--- src/rtl/pipe_fifo.sv ---
// pipe_fifo: DEPTH-entry circular-buffer FIFO with valid/allow handshakes.
// Optional zero-latency pass-through when empty is enabled by defining
// PIPE_FIFO_BYPASS_EN. The default build (macro undefined) gives a minimum
// in-to-out latency of one cycle, and valid_out never depends on valid_in.
// DEPTH must be a power of two and at least 2 so the pointers wrap naturally.
module pipe_fifo #(
  parameter int WIDTH = 32,
  parameter int DEPTH = 4
) (
  input  logic                     clk,
  input  logic                     reset,
  input  logic                     flush,
  input  logic                     valid_in,
  output logic                     allow_in,
  input  logic [WIDTH-1:0]         in,
  output logic                     valid_out,
  input  logic                     allow_out,
  output logic [WIDTH-1:0]         out,
  output logic [$clog2(DEPTH):0]   count
);

  localparam int AW = $clog2(DEPTH);
  localparam logic [AW:0] FULL_COUNT = (AW+1)'(DEPTH);

  // Storage is deliberately left unreset; only pointers and count are cleared.
  logic [WIDTH-1:0] mem [DEPTH];

  logic [AW-1:0] wr_ptr_reg, wr_ptr_next;
  logic [AW-1:0] rd_ptr_reg, rd_ptr_next;
  logic [AW:0]   count_reg,  count_next;

  logic stored_valid;  // at least one word sits in the buffer
  logic push_store;    // word written into the buffer this cycle
  logic pop_store;     // buffered word consumed this cycle

  assign stored_valid = (count_reg != '0);
  assign count        = count_reg;

  // Acceptance depends only on occupancy and flush, never on allow_out/valid_in.
  assign allow_in = (count_reg != FULL_COUNT) && !flush;

`ifdef PIPE_FIFO_BYPASS_EN
  logic bypass_xfer;  // word goes straight from in to out, never stored

  // When empty, present the incoming word directly; otherwise the buffer head.
  always_comb begin
    valid_out   = 1'b0;
    out         = mem[rd_ptr_reg];
    bypass_xfer = 1'b0;
    if (stored_valid) begin
      valid_out = !flush;
    end else begin
      valid_out   = valid_in && !flush;
      out         = in;
      bypass_xfer = valid_in && !flush && allow_out;
    end
    push_store = valid_in && allow_in && !bypass_xfer;
    pop_store  = stored_valid && valid_out && allow_out;
  end
`else
  // Output is always the buffer head; flush masks valid_out in its own cycle.
  always_comb begin
    valid_out  = stored_valid && !flush;
    out        = mem[rd_ptr_reg];
    push_store = valid_in && allow_in;
    pop_store  = valid_out && allow_out;
  end
`endif

  // Next-state for pointers and occupancy; flush discards any push or pop.
  always_comb begin
    wr_ptr_next = wr_ptr_reg;
    rd_ptr_next = rd_ptr_reg;
    count_next  = count_reg;
    if (flush) begin
      wr_ptr_next = '0;
      rd_ptr_next = '0;
      count_next  = '0;
    end else begin
      if (push_store) wr_ptr_next = wr_ptr_reg + AW'(1);
      if (pop_store)  rd_ptr_next = rd_ptr_reg + AW'(1);
      case ({push_store, pop_store})
        2'b10:   count_next = count_reg + (AW+1)'(1);
        2'b01:   count_next = count_reg - (AW+1)'(1);
        default: count_next = count_reg;
      endcase
    end
  end

  // State register; reset overrides flush, push and pop.
  always_ff @(posedge clk) begin
    if (reset) begin
      wr_ptr_reg <= '0;
      rd_ptr_reg <= '0;
      count_reg  <= '0;
    end else begin
      wr_ptr_reg <= wr_ptr_next;
      rd_ptr_reg <= rd_ptr_next;
      count_reg  <= count_next;
    end
  end

  // Buffer write at the write pointer; a push is ignored under reset.
  always_ff @(posedge clk) begin
    if (push_store && !reset) begin
      mem[wr_ptr_reg] <= in;
    end
  end

endmodule

--- config.mk ---
export PLATFORM = ihp-sg13g2
export DESIGN_NAME = pipe_fifo
export DESIGN_NICKNAME = d
export VERILOG_FILES = /design/src/rtl/pipe_fifo.sv
export SDC_FILE = /design/constraint.sdc
export NUM_CORES = 1
export LEC_CHECK = 0
export BUFFER_PORTS_ARGS = -buffer_cell sg13g2_buf_2
export CAP_MARGIN = 20
export CORE_MARGIN = 25
export CORE_UTILIZATION = 44
export DETAILED_ROUTE_END_ITERATION = 8
export SLEW_MARGIN = 20
export SYNTH_ARGS = -nofsm -noshare
export SYNTH_HDL_FRONTEND = slang
export SYNTH_SLANG_ARGS = --single-unit
--- constraint.sdc ---
create_clock -name clk -period 3.77 [get_ports clk]
set_clock_uncertainty 0.2 [all_clocks]
set_input_delay 0 -clock clk [delete_from_list [all_inputs] [get_ports clk]]
set_output_delay 0 -clock clk [all_outputs]
set_load 0.05 [all_outputs]
--- ihp-sg13g2_excerpts/config.mk ---
# Excerpt of ihp-sg13g2/config.mk
# The design's config.mk overrides what is set with ?=.
export DONT_USE_CELLS += \
sg13g2_lgcp_1 \
sg13g2_sighold \
sg13g2_slgcp_1 \
sg13g2_dfrbp_2
export CORE_MARGIN ?= 17.5
export PLACE_DENSITY ?= 0.65
export MIN_ROUTING_LAYER    ?= Metal2
export MAX_ROUTING_LAYER    ?= Metal5
--- ihp-sg13g2_excerpts/tech.lef ---
# Excerpt of ihp-sg13g2/lef/sg13g2_tech.lef
LAYER Metal2
  TYPE ROUTING ;
  DIRECTION VERTICAL ;
  PITCH 0.48 ;
  WIDTH 0.20 ;
END Metal2
LAYER Metal3
  TYPE ROUTING ;
  DIRECTION HORIZONTAL ;
  PITCH 0.42 ;
  WIDTH 0.20 ;
END Metal3
LAYER Metal4
  TYPE ROUTING ;
  DIRECTION VERTICAL ;
  PITCH 0.48 ;
  WIDTH 0.20 ;
END Metal4
LAYER Metal5
  TYPE ROUTING ;
  DIRECTION HORIZONTAL ;
  PITCH 0.42 ;
  WIDTH 0.20 ;
END Metal5
# Excerpt of ihp-sg13g2/lef/sg13g2_stdcell.lef
SITE CoreSite
  CLASS CORE ;
  SIZE 0.48 BY 3.78 ;
END CoreSite
--- ihp-sg13g2_excerpts/setRC.tcl ---
# Excerpt of ihp-sg13g2/setRC.tcl
# Resistance in kohm and capacitance in pF, per um of wire. Final timing uses extracted values instead.
set_layer_rc -layer Metal2 -resistance 2.53519E-03 -capacitance 1.69121E-04
set_layer_rc -layer Metal3 -resistance 1.54329E-03 -capacitance 1.82832E-04
set_layer_rc -layer Metal4 -resistance 6.31424E-04 -capacitance 1.66454E-04
set_layer_rc -layer Metal5 -resistance 6.84051E-04 -capacitance 8.57431E-05
set_wire_rc -signal -resistance 2.07259E-03 -capacitance 1.73072E-04
set_wire_rc -clock -resistance 2.48603E-03 -capacitance 1.44812E-04
--- ihp-sg13g2_excerpts/cells.lib ---
/* Excerpt of the cell library that the flow read, with its values unchanged. It holds, for a
   selection of cell families, the type with the most total area after synthesis (run 1). Some cells
   of the worst setup path after layout (run 1) are included. Delay tables are given for some arcs
   of that path, cut to the rows and columns near its slews and loads. Where several tables fit an
   arc's edges, the slowest sets its delay; tables that set no delay on this path are left out.
   Everything else is left out. */
/* ihp-sg13g2/lib/sg13g2_stdcell_typ_1p20V_25C.lib */
library (sg13g2_stdcell_typ_1p20V_25C) {
  delay_model : table_lookup;
  capacitive_load_unit (1,pf);
  leakage_power_unit : "1pW";
  time_unit : "1ns";
  voltage_unit : "1V";
  nom_temperature : 25;
  nom_voltage : 1.2;
  operating_conditions (sg13g2_stdcell_typ_1p20V_25C) {
    process : 1;
    temperature : 25;
    voltage : 1.2;
  }
  lu_table_template (TIMING_DELAY_7x7ds1) {
    variable_1 : input_net_transition;
    variable_2 : total_output_net_capacitance;
  }
  cell (sg13g2_a21oi_2) {
    area : 14.5152;
    pin (Y) {
      direction : "output";
      function : "!((A1*A2)+B1)";
      max_capacitance : 0.6;
      timing () {
        related_pin : "B1";
        timing_sense : negative_unate;
        timing_type : combinational;
        when : "(A1 * !A2)";
        cell_rise (TIMING_DELAY_7x7ds1) {
          index_1 ("0.0186, 0.0966");
          index_2 ("0.001, 0.0468");
          values ( \
            "0.0401992, 0.177198", \
            "0.0660543, 0.212434" \
          );
        }
      }
    }
    pin (A1) {
      direction : "input";
      capacitance : 0.00581304;
    }
    pin (A2) {
      direction : "input";
      capacitance : 0.00608028;
    }
    pin (B1) {
      direction : "input";
      capacitance : 0.00564011;
    }
  }
  cell (sg13g2_and4_1) {
    area : 14.5152;
    pin (X) {
      direction : "output";
      function : "(A*B*C*D)";
      max_capacitance : 0.3;
      timing () {
        related_pin : "D";
        timing_sense : positive_unate;
        timing_type : combinational;
        cell_rise (TIMING_DELAY_7x7ds1) {
          index_1 ("0.0186, 0.0966, 0.174, 0.3294");
          index_2 ("0.039, 0.0648");
          values ( \
            "0.268042, 0.340424", \
            "0.296248, 0.368772", \
            "0.317811, 0.390374", \
            "0.352879, 0.425586" \
          );
        }
      }
    }
    pin (A) {
      direction : "input";
      capacitance : 0.00236977;
    }
    pin (B) {
      direction : "input";
      capacitance : 0.00249579;
    }
    pin (C) {
      direction : "input";
      capacitance : 0.00249119;
    }
    pin (D) {
      direction : "input";
      capacitance : 0.00249915;
    }
  }
  cell (sg13g2_buf_1) {
    area : 7.2576;
    pin (X) {
      direction : "output";
      function : "A";
      max_capacitance : 0.3;
      timing () {
        related_pin : "A";
        timing_sense : positive_unate;
        timing_type : combinational;
        cell_rise (TIMING_DELAY_7x7ds1) {
          index_1 ("0.0966, 0.174, 0.3294, 0.6408");
          index_2 ("0.039, 0.0648");
          values ( \
            "0.192875, 0.26469", \
            "0.214343, 0.286279", \
            "0.246186, 0.317797", \
            "0.292117, 0.363637" \
          );
        }
      }
    }
    pin (A) {
      direction : "input";
      capacitance : 0.00226339;
    }
  }
  cell (sg13g2_buf_2) {
    area : 9.072;
    pin (X) {
      direction : "output";
      function : "A";
      max_capacitance : 0.6;
      timing () {
        related_pin : "A";
        timing_sense : positive_unate;
        timing_type : combinational;
        cell_fall (TIMING_DELAY_7x7ds1) {
          index_1 ("0.0186, 0.0966, 0.174");
          index_2 ("0.001, 0.0468");
          values ( \
            "0.0610477, 0.122568", \
            "0.0973287, 0.160149", \
            "0.121182, 0.185907" \
          );
        }
      }
    }
    pin (A) {
      direction : "input";
      capacitance : 0.00261926;
    }
  }
  cell (sg13g2_buf_8) {
    area : 23.5872;
    cell_leakage_power : 692.69;
    pin (X) {
      direction : "output";
      function : "A";
      max_capacitance : 2.4;
    }
    pin (A) {
      direction : "input";
      capacitance : 0.00856578;
    }
  }
  cell (sg13g2_dfrbpq_1) {
    area : 48.9888;
    cell_leakage_power : 510.516;
    pin (Q) {
      direction : "output";
      function : "IQ";
      max_capacitance : 0.3;
    }
    pin (CLK) {
      direction : "input";
      capacitance : 0.00276968;
    }
    pin (D) {
      direction : "input";
      capacitance : 0.00141962;
    }
    pin (RESET_B) {
      direction : "input";
      capacitance : 0.00508666;
    }
    ff (IQ,IQN) {
      clear : "RESET_B'";
      clocked_on : "CLK";
      next_state : "D";
    }
  }
  cell (sg13g2_dlygate4sd3_1) {
    area : 16.3296;
    pin (X) {
      direction : "output";
      function : "A";
      max_capacitance : 0.3;
      timing () {
        related_pin : "A";
        timing_sense : positive_unate;
        timing_type : combinational;
        cell_fall (TIMING_DELAY_7x7ds1) {
          index_1 ("0.0186, 0.0966");
          index_2 ("0.001, 0.0234");
          values ( \
            "0.35893, 0.437052", \
            "0.402075, 0.480173" \
          );
        }
      }
    }
    pin (A) {
      direction : "input";
      capacitance : 0.00150175;
    }
  }
  cell (sg13g2_mux2_1) {
    area : 18.144;
    cell_leakage_power : 246.339;
    pin (X) {
      direction : "output";
      function : "(!S*A0)+(S*A1)";
      max_capacitance : 0.3;
      timing () {
        related_pin : "S";
        timing_sense : negative_unate;
        timing_type : combinational;
        when : "(A0 * !A1)";
        cell_fall (TIMING_DELAY_7x7ds1) {
          index_1 ("0.174, 0.3294");
          index_2 ("0.001, 0.0234");
          values ( \
            "0.193266, 0.259153", \
            "0.223782, 0.289763" \
          );
        }
      }
    }
    pin (A0) {
      direction : "input";
      capacitance : 0.00278055;
    }
    pin (A1) {
      direction : "input";
      capacitance : 0.00288461;
    }
    pin (S) {
      direction : "input";
      capacitance : 0.00505031;
    }
  }
  cell (sg13g2_nand2b_1) {
    area : 9.072;
    pin (Y) {
      direction : "output";
      function : "!(!A_N*B)";
      max_capacitance : 0.3;
      timing () {
        related_pin : "A_N";
        timing_sense : positive_unate;
        timing_type : combinational;
        cell_fall (TIMING_DELAY_7x7ds1) {
          index_1 ("0.0186, 0.0966, 0.174");
          index_2 ("0.001, 0.0234");
          values ( \
            "0.0626503, 0.158686", \
            "0.0948581, 0.191487", \
            "0.11484, 0.211766" \
          );
        }
      }
    }
    pin (A_N) {
      direction : "input";
      capacitance : 0.00224218;
    }
    pin (B) {
      direction : "input";
      capacitance : 0.00302537;
    }
  }
  cell (sg13g2_nor2_1) {
    area : 7.2576;
    cell_leakage_power : 82.9235;
    pin (Y) {
      direction : "output";
      function : "!(A+B)";
      max_capacitance : 0.3;
    }
    pin (A) {
      direction : "input";
      capacitance : 0.00304068;
    }
    pin (B) {
      direction : "input";
      capacitance : 0.00291906;
    }
  }
  cell (sg13g2_xnor2_1) {
    area : 14.5152;
    cell_leakage_power : 194.767;
    pin (Y) {
      direction : "output";
      function : "!(A^B)";
      max_capacitance : 0.3;
    }
    pin (A) {
      direction : "input";
      capacitance : 0.00562179;
    }
    pin (B) {
      direction : "input";
      capacitance : 0.00508831;
    }
  }
}
# Use of the excerpt's cells after synthesis (run 1)
[synth_cell_usage]
columns = ["lib_cell", "count", "total_area_um2"]
rows = [
  ["dfrbpq_1", 137, 6711.5],
  ["mux2_1", 127, 2304.3],
  ["buf_8", 12, 283.0],
  ["nor2_1", 9, 65.3],
  ["xnor2_1", 4, 58.1],
  ["buf_1", 6, 43.5],
  ["buf_2", 4, 36.3],
  ["nand2b_1", 2, 18.1],
  ["a21oi_2", 1, 14.5],
  ["and4_1", 1, 14.5],
  ["other types (18)", 67, 1694.6],
  ["all cells", 370, 11243.8],
]

# Worst setup path after layout (run 1), arc by arc
# Loads are pin plus wire capacitance. Wire resistance can move a delay away from a plain table lookup.
[layout_launch]
kind = "input to register"
input_arrival_ns = 0.0000
[layout_arcs]
columns = ["lib_cell", "arc", "edge_in_out", "wire_delay_in_ns", "input_slew_ns", "fanout", "load_cap_pF", "cell_delay_ns", "t_out_ns"]
rows = [
  ["dlygate4sd3_1", "A to X", "fall to fall", 0.0000, 0.0001, 1, 0.0030, 0.3556, 0.3556],
  ["buf_2", "A to X", "fall to fall", 0.0000, 0.0369, 7, 0.0341, 0.1138, 0.4694],
  ["nand2b_1", "A_N to Y", "fall to fall", 0.0006, 0.0645, 1, 0.0026, 0.0885, 0.5586],
  ["dlygate4sd3_1", "A to X", "fall to fall", 0.0000, 0.0342, 1, 0.0081, 0.3924, 0.9510],
  ["a21oi_2", "B1 to Y", "fall to rise", 0.0001, 0.0513, 6, 0.0256, 0.1266, 1.0777],
  ["and4_1", "D to X", "rise to rise", 0.0001, 0.1296, 8, 0.0563, 0.3531, 1.4309],
  ["buf_1", "A to X", "rise to rise", 0.0018, 0.2402, 7, 0.0589, 0.2822, 1.7149],
  ["buf_1", "A to X", "rise to rise", 0.0020, 0.2444, 8, 0.0620, 0.2922, 2.0091],
  ["mux2_1", "S to X", "rise to fall", 0.0007, 0.2568, 1, 0.0040, 0.2183, 2.2281],
]
[layout_path_end]
arrival_ns = 2.2281
required_ns = 3.8163
path_slack_ns = 1.5881

==> reports/results.txt, run 1 <==
The number of hold buffers added after CTS was 53. Measured along the x axis, the die boundary spans 210 um. The total of buffers placed on input and output ports is 73, and the clock net sink count is 137. For the pin with the worst max-slew slack, the measured transition is 533 ps. The tools report the number of warnings reported in the yosys synthesis log as 1. The startpoint identified for the worst register-to-register timing path is count[1]. For the total inserted antenna cells, the log shows 0.

Yosys attributes the largest share of cell area to dfrbpq_1, mux2_1, mux4_1. Registers are responsible for 49.8% of the overall power. At the end of the flow the core is filled with cells to 60.7%. In this run the static leakage power is 725 nW. In this run the power spent charging and discharging nets is 782 uW.

The initialized floorplan defines 41 standard-cell rows. The final reports fail on fanout limit. Before CTS, the worst setup slack after placement is 1800 ps. The tools report the part of the Yosys area used for sequential elements as 59.7%.

The run finished, with violations left. The type of the most critical hold path was input port to register. The top cell type by area accounts for 59.7% of the synthesized area. The placed instance area was 12600 um^2; the net count of the finished layout was 720.

The run gives 0 as the residual antenna-violating net count after detailed routing. The number of antenna violations at the first check in global routing was 0; the detailed-router iteration count before antenna repair was 4. The worst hold path was traced through 3 stages. The number of flip-flops in the largest register came out at 128.

For the synthesized area, the log shows 11200 um^2. For the worst flop-to-flop path, the logic depth is 6. For the critical path data arrival time, the log shows 2230 ps. The well-tap cell count came out at 0.

The tools report the largest net degree at the start of global routing as 17. For hold timing, the worst endpoint is mem[3][13]. The detailed router placed 3707 vias in this run. Setup repair after global routing left no endpoint under its margin.

Net switching is 17.8% of the power. Cell accounting for the most synthesized area: dfrbpq_1. The tools report the worst setup slack for register-to-register paths as 1820 ps. The maximum VDD drop was 3.17 mV.

The largest fanout on the critical path works out to 8. Dividing total power by cell area gives a power density of 293 nW/um^2. The detailed-route vias per instance was 5.37. The peak clock frequency supported by timing was 0.458 GHz; the number of global-route vias before repair was 4318.

Relative to the synthesized area, the layout overhead comes to 33.3%. With fillers left out, the area of the finished cells amounts to 15000 um^2. The worst pin sits at a relative slew slack of 78.8%. For the die outline area, the log shows 44000 um^2.

The die is 210 um tall. The H-tree generated during clock tree synthesis spans 5 levels. The wire length of the first global-routing pass is 30200 um, and the number of synthesized register bits is 137.

Library cell contributing the largest single delay on the critical path: dlygate4sd3_1. Clock latency on the worst-skew pair, taken at its later pin, is 370 ps. For the number of violations reported at the end of detailed-routing iteration 0, the log shows 128.

The wire length after detailed routing is 19300 um. The setup path with the least slack is of type input port to register. The wire length per cell was 28.0 um; the number of buffers added by the clock tree synthesis step was 49. The tree is rooted in a buf_8. The tools report the I/O pin count as 74. In this run the standard cell core region covers 24700 um^2. Clock-pin slew was measured on the worst setup and hold paths at 20 ps. The routed design could run at a clock period as short as 2180 ps.

The detailed-placement wirelength estimate was 13500 um; the share of power burned in combinational logic was 9.5%. The max-slew violation count is 0. For the total routing usage reported by global routing, the log shows 5.98%.

The worst setup path is launched from an input port. In this design, the stage delay of the slowest critical-path cell is 390 ps. The portion of the clock cycle consumed by the worst path in the final layout was 57.9%. Critical path endpoint category: a register. The number of cells produced by synthesis is 370.

The tools report the final estimated routing congestion in global placement as 0.500. Total grt overflow: 0. The setup slack after layout was 1590 ps; the average cell area after synthesis was 30.4 um^2.

After synthesis, the netlist uses 28 different library cells. Data on the critical path is required at its endpoint by 3820 ps. Tracing the worst setup path back leads to its startpoint at flush. Setup violations remaining at the end of the flow were counted as 0. Adding up every negative setup slack in the final design gives 0 ps. In this run the critical register-to-register path is captured at mem[3][8]. The logs give 0 for the number of gates resized after CTS and 0 for the total setup buffers inserted after CTS. The max-fanout violation count came out at 1.

TritonCTS built the clock tree. In the routed design, unresolved DRC markers number 0. The clock network is responsible for 40.7% of the overall power. Counting along the longest clock path gives a buffer depth of 3. The hold violation count in the final report was 0; the max capacitance violation total was 0.

The initial utilization of the core area, before any placement, comes to 45.5%. The source of the worst hold timing path was in[13]. The internal cell power came out at 3.60 mW.

Traced cell by cell, the critical path runs through dlygate4sd3_1, buf_2, nand2b_1, dlygate4sd3_1, a21oi_2, and4_1, buf_1, buf_1, mux2_1. The fraction of layout cells with a size suffix above 1 came out at 18.6%.
==> worst max-delay path, delay by kind of cell <==
| family | cells | cell delay, ps |
|---|---|---|
| buffers and inverters | 5 | 1430 |
| AND/OR/NAND/NOR | 2 | 440 |
| AO/OA/AOI/OAI | 1 | 130 |
| multiplexers | 1 | 220 |
==> area by class of cell <==
cell class	instances	area, um^2
fill	1197	9710
tie	137	994
inverter	2	10.9
multi-input combinational	203	3990
sequential	137	6710
timing repair buffer	153	1730
clock buffer	49	1500
clock inverter	9	49.0
==> through the flow <==
stage | hold WS [ps] | instances | total power, mW
after CTS | 0.0662 | 689 | 4.42
after floorplan | -70.9 | 506 | 2.47
after global placement | 15.1 | 578 | 2.58
final | 20.3 | 690 | 4.39
after detailed placement | 20.3 | 578 | 2.58
after global routing | 2.49 | 690 | 4.52
==> how the worst max path moves through the flow <==
stage / end / cells past startpoint / slack, ps
6_report: mem[3][8] / 9 / 1590
2_1_floorplan: count[0] / 5 / 2240
5_1_grt: mem[3][16] / 9 / 1500
3_3_place_gp: mem[3][18] / 6 / 1850
4_1_cts: mem[3][12] / 9 / 1600
3_5_place_dp: mem[3][14] / 6 / 1800
==> metal layers <==
layer / up-vias / routed length (um) / GRT usage [%]
Metal1: 2007 / - / -
Metal5: - / 0 / 0
Metal4: 0 / 180 / 0
Metal2: 1666 / 10300 / 14.3
Metal3: 34 / 8880 / 10.1
==> power by group through the flow <==
stage	Clock (mW)	Sequential (mW)	Combinational (mW)
global placement	0	2.20	0.380
global route	1.88	2.19	0.445
finish	1.79	2.18	0.415
CTS	1.81	2.19	0.419
detailed placement	0	2.20	0.382
floorplan	0	2.18	0.284
==> cell usage after synthesis (all sizes together) <==
cell / n
a21oi: 6
nand3b: 4
a221oi: 1
buf: 27
nand2b: 2
nor2b: 4
and2: 1
and4: 1
nor2: 10
dfrbpq: 137
nor4: 1
inv: 2
or2: 1
nor3: 3
mux4: 32
o21ai: 1
xnor2: 4
nand2: 2
tiehi: 1
mux2: 129
and3: 1
==> cell usage in the layout, fill, tap and decap left out, drive strengths merged <==
master / count
or2: 1
and3: 1
dlygate4sd3: 54
mux2: 129
inv: 11
buf: 148
dfrbpq: 137
and4: 1
nor2: 10
a21oi: 6
nor2b: 4
nand3b: 4
nand2b: 2
tiehi: 137
nor3: 3
nor4: 1
and2: 1
o21ai: 1
a221oi: 1
xnor2: 4
nand2: 2
mux4: 32
==> cell families (layout without fill, tap and decap cells) <==
kind of cell           after synthesis  count (layout)  share of synthesized area, %
multiplexers                       161             161                          31.7
flip-flops                         137             137                          59.7
AND/OR/NAND/NOR                     30              30                          2.50
buffers and inverters               29             213                          4.79
AO/OA/AOI/OAI                        8               8                         0.742
XOR/XNOR                             4               4                         0.516
other                                1             137                        0.0645
No activity file was read; power rests on OpenSTA's default activity.
==> run 2, diff against run 1 <==
PLACE_DENSITY = 0.67   (was unset)
clock period = 1.98 ns   (was 3.77 ns; I/O delays follow)
==> run 2 against run 1 <==
Count of clock-buffer cells in the layout is the same. Cell area grew 0.37%. Total power grew 91%. Cell count grew 0.72%. Combinational power grew 90%. Sequential power grew 91%. Hold slack lost 3.0 ps. Non-clock buffer count grew 5. Via count grew 0.89%. Die area is the same. The flow still finishes with violations (fanout limit). Highest routed layer unchanged.
==> reports/results.txt, run 2 (synthesized netlist as in run 1, its figures left out) <==
The flow ran to the end, but the final reports show violations. The checks that failed: fanout limit. Count of buffering cells on the critical path with inverters included: 4 (-1).

The signal on the critical path passes through dlygate4sd3_1, buf_2, nand2b_1, dlygate4sd3_1, a21oi_2, and4_2, mux2_1, dlygate4sd3_1. The well-tap cell count is 0 (unchanged). Leaving out fill and tap cells, the most frequent cells in the layout are dfrbpq_1, tiehi, mux2_1. The total routing usage reported by global routing is 5.92% (-0.061 points), and the I/O pin count is 74 (unchanged).

The transition time of the tightest slew-check pin is 290 ps (-242 ps). The number of violations reported at the end of detailed-routing iteration 0 came out at 126 (-1.6%). The length in cells of the worst reg-to-reg path was 5 (-1). Number of flip-flops in the largest register: 128 (unchanged). The peak clock frequency supported by timing is 0.532 GHz. The critical path data arrival time was 1930 ps (-300 ps).

Setup repair after global routing left no endpoint under its margin. The die extent in x was 210 um (unchanged); the fraction of layout cells with a size suffix above 1 was 19.9% (+1.3 points). The effective utilization at floorplan is 45.5% (unchanged), and the max capacitance violation total is 0 (unchanged). In this design, the largest share of critical-path delay is due to buffers and inverters.

The logs give 4.31 mV (+36%) for the maximum VDD drop and 5 (unchanged) for the count of H-tree levels built during CTS. The type of element launching the critical path is an input port. The total grt overflow came out at 0 (unchanged). Worst relative slew slack: 88.4% (+9.7 points). The hold violation count in the final report is 0 (unchanged).

The run gives 0 (unchanged) as the residual antenna-violating net count after detailed routing. The core utilization of the finished layout was 60.9% (+0.23 points). Portion of the clock cycle consumed by the worst path in the final layout: 95.0%. The number of stages on the worst hold path works out to 3 (unchanged). The tools report the die outline area as 44000 um^2 (unchanged).

The DRC violations left was 0 (unchanged); the final standard cell count with taps included and fillers excluded was 695 (+0.72%). The endpoint required time on the critical path is 2030 ps (-1790 ps), and the total setup violations reported at the end of the flow is 0 (unchanged). The area growth from synthesis to layout is 33.8%.

The critical path depth is 8 (-1), and the post-placement worst setup slack is 336 ps (-1460 ps). The run gives 12700 um^2 (+0.75%) as the placed instance area. Wire length of the first global-routing pass: 30100 um (-0.38%). The setup slack after layout was 99.5 ps (-1490 ps). The detailed-router iteration count before antenna repair was 4 (unchanged); the summed negative setup slack over all endpoints was 0 ps (unchanged). The critical path endpoint category is a register. The run gives 15000 um^2 (+0.37%) as the final instance area.

The final estimated routing congestion in global placement was 0.490 (-2.0%). The slowest stage of the critical path belongs to the cell dlygate4sd3_1. The total power of the final layout came out at 8.36 mW (+91%). For the clock net sink count, the log shows 137 (unchanged). After layout, the minimum clock period comes to 1880 ps. The wire length per cell is 27.7 um (-1.2%), and the max-slew violation count is 0 (unchanged).

Net count of the finished layout: 725 (+0.69%). The floorplan die height is 210 um (unchanged). The logs give 3 (unchanged) for the maximum buffer depth of the clock tree and 24700 um^2 (unchanged) for the standard cell core area.

The largest fanout on the critical path is 7 (-1), and the clock latency of the later-clocked register in the worst-skew pair is 360 ps (about the same). The detailed-placement wirelength estimate was 13800 um (+2.1%). The tightest min-delay check is of the input port to register type.

The total inserted antenna cells is 0 (unchanged). The number of buffers added by the clock tree synthesis step was 49 (unchanged); the power density relative to cell area was 555 nW/um^2 (+90%). The detailed-route vias per instance was 5.38 (+0.16%). The most prevalent standard cell on the critical path was dlygate4sd3_1. Number of antenna violations at the first check in global routing: 0 (unchanged). The total of buffers placed on input and output ports was 73 (unchanged); the number of global-route vias before repair was 4345 (+0.63%).

The via count of the routed design was 3740 (+0.89%); the clock transition at the register clock pins on the worst setup and hold paths after CTS was 30 ps (about the same). For the number of placement rows, the log shows 41 (unchanged). The number of placed instances with taps included is 585 (+1.2%).

The maximum cell stage delay along the critical path is 390 ps (about the same), and the wire length after detailed routing is 19200 um (-0.51%). For the static leakage, the log shows 727 nW (+0.26%). The final hold slack is 17.3 ps (-2.98 ps).

The buffer type at the clock tree root is buf_8. The tools report the max-fanout violation count as 1 (unchanged). TritonCTS built the clock tree. Kind of critical path: input port to register.

The largest net degree at the start of global routing is 17 (unchanged).
[run 2: cell count changes in the layout (fill, tap and decap cells not counted)]
cell           change
and4_1             -1
and4_2             +1
buf_1              -1
buf_2              +7
buf_8              +2
dlygate4sd3_1      -3
[run 2: power breakdown]
group	switching, mW	internal (mW)
Combinational	0.411	0.378
Sequential	0.0852	4.07
Clock	1.00	2.40
[run 2: cell type report]
type	instances	area [um^2]
Fill cell	1171	9650
Sequential cell	137	6710
Tie cell	137	994
Inverter	2	10.9
Clock inverter	9	49.0
Multi-Input combinational cell	203	3990
Clock buffer	49	1500
Timing Repair Buffer	158	1790
[run 2: tightest hold or removal path: stages]
cell and delay (ps):
dlygate4sd3_1 350, buf_2 90, mux2_1 90
[run 2: worst paths after layout]
| path | end | slack (ps) | from |
|---|---|---|---|
| worst max-delay path | mem[3][24] | 100 | flush |
| worst min-delay path | mem[3][20] | 20 | in[20] |
| worst max register to register | mem[3][24] | 330 | count[1] |
| worst min register to register | mem[3][14] | 110 | mem[3][14] |
[run 2: per-layer routing]
metal	vias up	wire, um	global-route usage, %
Metal1	2020	-	-
Metal2	1702	10400	14.2
Metal3	18	8750	9.92
Metal4	0	92	0
Metal5	-	0	0
[run 2: what timing repair did]
| item | in CTS | in global routing |
|---|---|---|
| hold endpoints to repair | 137 | 3 |
| setup buffers | 0 | 1 |
| hold buffers | 49 | 2 |
| resized for setup | 0 | 1 |
| endpoints found under the setup margin | 0 | 2 |
==> run 3, diff against run 2 <==
ABC_AREA = 1   (was unset)
CORE_ASPECT_RATIO = 0.5   (was unset)
==> run 3 against run 2 <==
The flow still finishes with violations (fanout limit). Worst setup slack gained 69 ps. Via count grew 45%. Highest routed layer unchanged. Critical path depth grew 1. Utilization shrank 2.2 points. Combinational power shrank 13%. First-iteration DRC count grew 71%. Count of clock-buffer cells in the layout is the same. Die area grew 5.8%.
==> reports/results.txt, run 3 <==
Clock transition at the register clock pins on the worst setup and hold paths after CTS: 30 ps (about the same). The total grt overflow was 0 (unchanged). The transition time of the tightest slew-check pin works out to 247 ps (-43.7 ps). The kind of critical path was register to register.

The post-route minimum period was 1810 ps (-69.2 ps); the endpoint required time on the critical path was 2010 ps (-20 ps). The fraction of layout cells with a size suffix above 1 was 15.3% (-4.6 points). The run gives 90.2% (+1.7 points) as the worst relative slew slack.

The type of element launching the critical path was a register. The die outline area came out at 46600 um^2 (+5.8%). The detailed-router iteration count before antenna repair was 5 (+1). The number of synthesized register bits is 137 (unchanged), and the power density relative to cell area is 535 nW/um^2 (-3.6%). The via count of the routed design was 5409 (+45%); the number of global-route vias before repair was 5715 (+32%). For the max-slew violation count, the log shows 0 (unchanged). The run finished, with violations left.

The tools report the maximum VDD drop as 19.2 mV (+350%). TritonCTS built the clock tree. Setup repair after global routing left no endpoint under its margin. The logs give 0 ps (unchanged) for the summed negative setup slack over all endpoints and 1 (unchanged) for the number of warnings reported in the yosys synthesis log. The maximum cell stage delay along the critical path came out at 420 ps (+30 ps). The most common cell in the synthesized netlist is nand2_1.

The standard cell core area came out at 26200 um^2 (+6.0%). The min-delay analysis places its worst path in the category input port to register. For the number of cells produced by synthesis, the log shows 693 (+87%). The area growth from synthesis to layout is 30.5%.

The tools report the final estimated routing congestion in global placement as 0.458 (-6.6%). The number of violations reported at the end of detailed-routing iteration 0 was 216 (+71%); the max capacitance violation total was 0 (unchanged). The logs give 17 (unchanged) for the largest net degree at the start of global routing and 36000 um (+19%) for the wire length of the first global-routing pass. Detailed-route vias per instance: 5.26 (-2.2%). By area the synthesized netlist is led by dfrbpq_1, nand2_1, o21ai_1. Most common cell after layout, fill and taps aside: nand2_1.

The tools report the number of antenna violations at the first check in global routing as 0 (unchanged). The run gives 22200 um (+15%) as the wire length after detailed routing. The net count of the finished layout was 1058 (+46%). The max-fanout violation count is 1 (unchanged). For the post-placement worst setup slack, the log shows 329 ps (-7.25 ps).

The run gives 0 (unchanged) as the residual antenna-violating net count after detailed routing. The number of placement rows came out at 30 (-27%). For the peak clock frequency supported by timing, the log shows 0.552 GHz (+3.8%). The count of H-tree levels built during CTS is 5 (unchanged).

The clock latency of the later-clocked register in the worst-skew pair was 360 ps (about the same); the final-layout fill cell count was 1383 (+18%). The die extent in x is 281 um (+34%). Static leakage: 779 nW (+7.2%). The portion of the clock cycle consumed by the worst path in the final layout was 91.5% (-3.5 points); the setup slack after layout was 169 ps (+69.2 ps).

Library cell contributing the largest single delay on the critical path: dlygate4sd3_1. The floorplan die height was 166 um (-21%); the clock net sink count was 137 (unchanged). The share of the synthesized area in the top cell type is 57.0% (-2.7 points), and the total of buffers placed on input and output ports is 73 (unchanged). The wire length per cell works out to 21.6 um (-22%). The number of buffers added by the clock tree synthesis step was 49 (unchanged). The run gives 16200 um (+17%) as the detailed-placement wirelength estimate. The checks that failed: fanout limit. The count of buffering cells on the critical path with inverters included is 3 (-1), and the number of flip-flops in the largest register is 128 (unchanged). Broken down by cell family, the worst path's largest delay share belongs to buffers and inverters. The logs give 3 (unchanged) for the maximum buffer depth of the clock tree and 0 (unchanged) for the hold violation count in the final report. The well-tap cell count was 0 (unchanged). The I/O pin count was 74 (unchanged). The tools report the critical path endpoint category as a register. Critical path data arrival time: 1840 ps (-90 ps). The largest total area in the synthesized netlist belongs to dfrbpq_1. The total inserted antenna cells is 0 (unchanged).

The run gives 11800 um^2 (+4.7%) as the synthesized area. The signal on the critical path passes through nor2_2, nand2_2, nand3_1, buf_4, nor3_2, nand2_2, buf_8, dlygate4sd3_1, o21ai_1. The tree is rooted in a buf_8. Part of the Yosys area used for sequential elements: 57.0% (-2.7 points). The largest fanout on the critical path came out at 7 (unchanged). The total setup violations reported at the end of the flow was 0 (unchanged); the effective utilization at floorplan was 45.0% (-0.55 points). In the layout the commonest cells are nand2_1, dfrbpq_1, tiehi. The run gives 6.36% (+0.44 points) as the total routing usage reported by global routing. Flip-flop cell with the highest count after synthesis: dfrbpq_1.

By count the netlist is led by nand2_1, dfrbpq_1, o21ai_1. The average cell area after synthesis works out to 17.0 um^2 (-44%). The most prevalent standard cell on the critical path is nand2_2. The logs give 0 (unchanged) for the DRC violations left and 22 (-21%) for the distinct cell type count of the synthesized netlist.
==> run 3: cell types whose count changed in the layout (fill, tap and decap cells not counted), sizes merged, moves of 32 or more <==
cell,previous run,this run
a22oi,0,32
mux2,129,0
nand2,2,208
mux4,32,0
inv,11,52
o21ai,1,129
buf,156,199
a21oi,6,66
==> run 3: tightest hold or removal path: stages <==
cell,delay (ps)
dlygate4sd3_1,360
buf_2,70
inv_1,70
o21ai_1,70
==> run 3: timing repair <==
item / CTS / global route
resized for setup: 0 / 1
hold buffers: 40 / 0
endpoints found under the setup margin: 0 / 6
setup buffers: 0 / 4
endpoints found under the hold margin: 137 / 0
==> run 3: area by class of cell <==
type / instances / area [um^2] / share of cell area (%)
Tie cell: 137 / 994 / 6.47
Multi-Input combinational cell: 463 / 3950 / 25.7
Clock inverter: 9 / 49.0 / 0.319
Timing Repair Buffer: 190 / 1920 / 12.5
Sequential cell: 137 / 6710 / 43.7
Clock buffer: 49 / 1500 / 9.79
Inverter: 43 / 236 / 1.54
==> run 3: report_power, final <==
part / total [mW] / switching (mW) / internal, mW
logic: 0.682 / 0.442 / 0.240
clock network: 3.41 / 1.01 / 2.40
registers: 4.13 / 0.0777 / 4.05
==> run 3: stage by stage <==
| stage | power [mW] | hold WS [ps] | utilization, % | instances | instance area, um^2 |
|---|---|---|---|---|---|
| 3_3_place_gp | 4.78 | 12.0 | 50.1 | 926 | 13100 |
| 2_1_floorplan | 4.60 | -78.7 | - | 829 | 12800 |
| 3_5_place_dp | 4.79 | 16.7 | 50.1 | 926 | 13100 |
| 6_report | 8.22 | 50.5 | 58.7 | 1028 | 15400 |
| 4_1_cts | 8.26 | 23.0 | 58.5 | 1024 | 15300 |
| 5_1_grt | 8.50 | 53.2 | 58.7 | 1028 | 15400 |
==> run 3: cells by family (layout without fill, tap and decap cells) <==
logic type / Yosys count / after routing / synth area share (%)
other: 1 / 137 / 0.0616
XOR/XNOR: 1 / 1 / 0.123
AO/OA/AOI/OAI: 227 / 227 / 18.0
flip-flops: 137 / 137 / 57.0
AND/OR/NAND/NOR: 235 / 235 / 15.5
buffers and inverters: 92 / 291 / 9.37
==> run 3: final timing paths <==
| kind | cells after the start | slack [ps] | end | from |
|---|---|---|---|---|
| max | 9 | 170 | mem[3][0] | count[0] |
| min | 4 | 50 | mem[3][9] | in[9] |
| max reg2reg | 9 | 170 | mem[3][0] | count[0] |
| min reg2reg | 2 | 90 | mem[1][25] | mem[1][25] |
==> run 3: routing by layer <==
metal	global-route usage (%)	vias to the layer above	wire [um]
Metal5	0	-	0
Metal3	10.1	98	9240
Metal4	0	0	527
Metal1	-	2938	-
Metal2	16.0	2373	12400
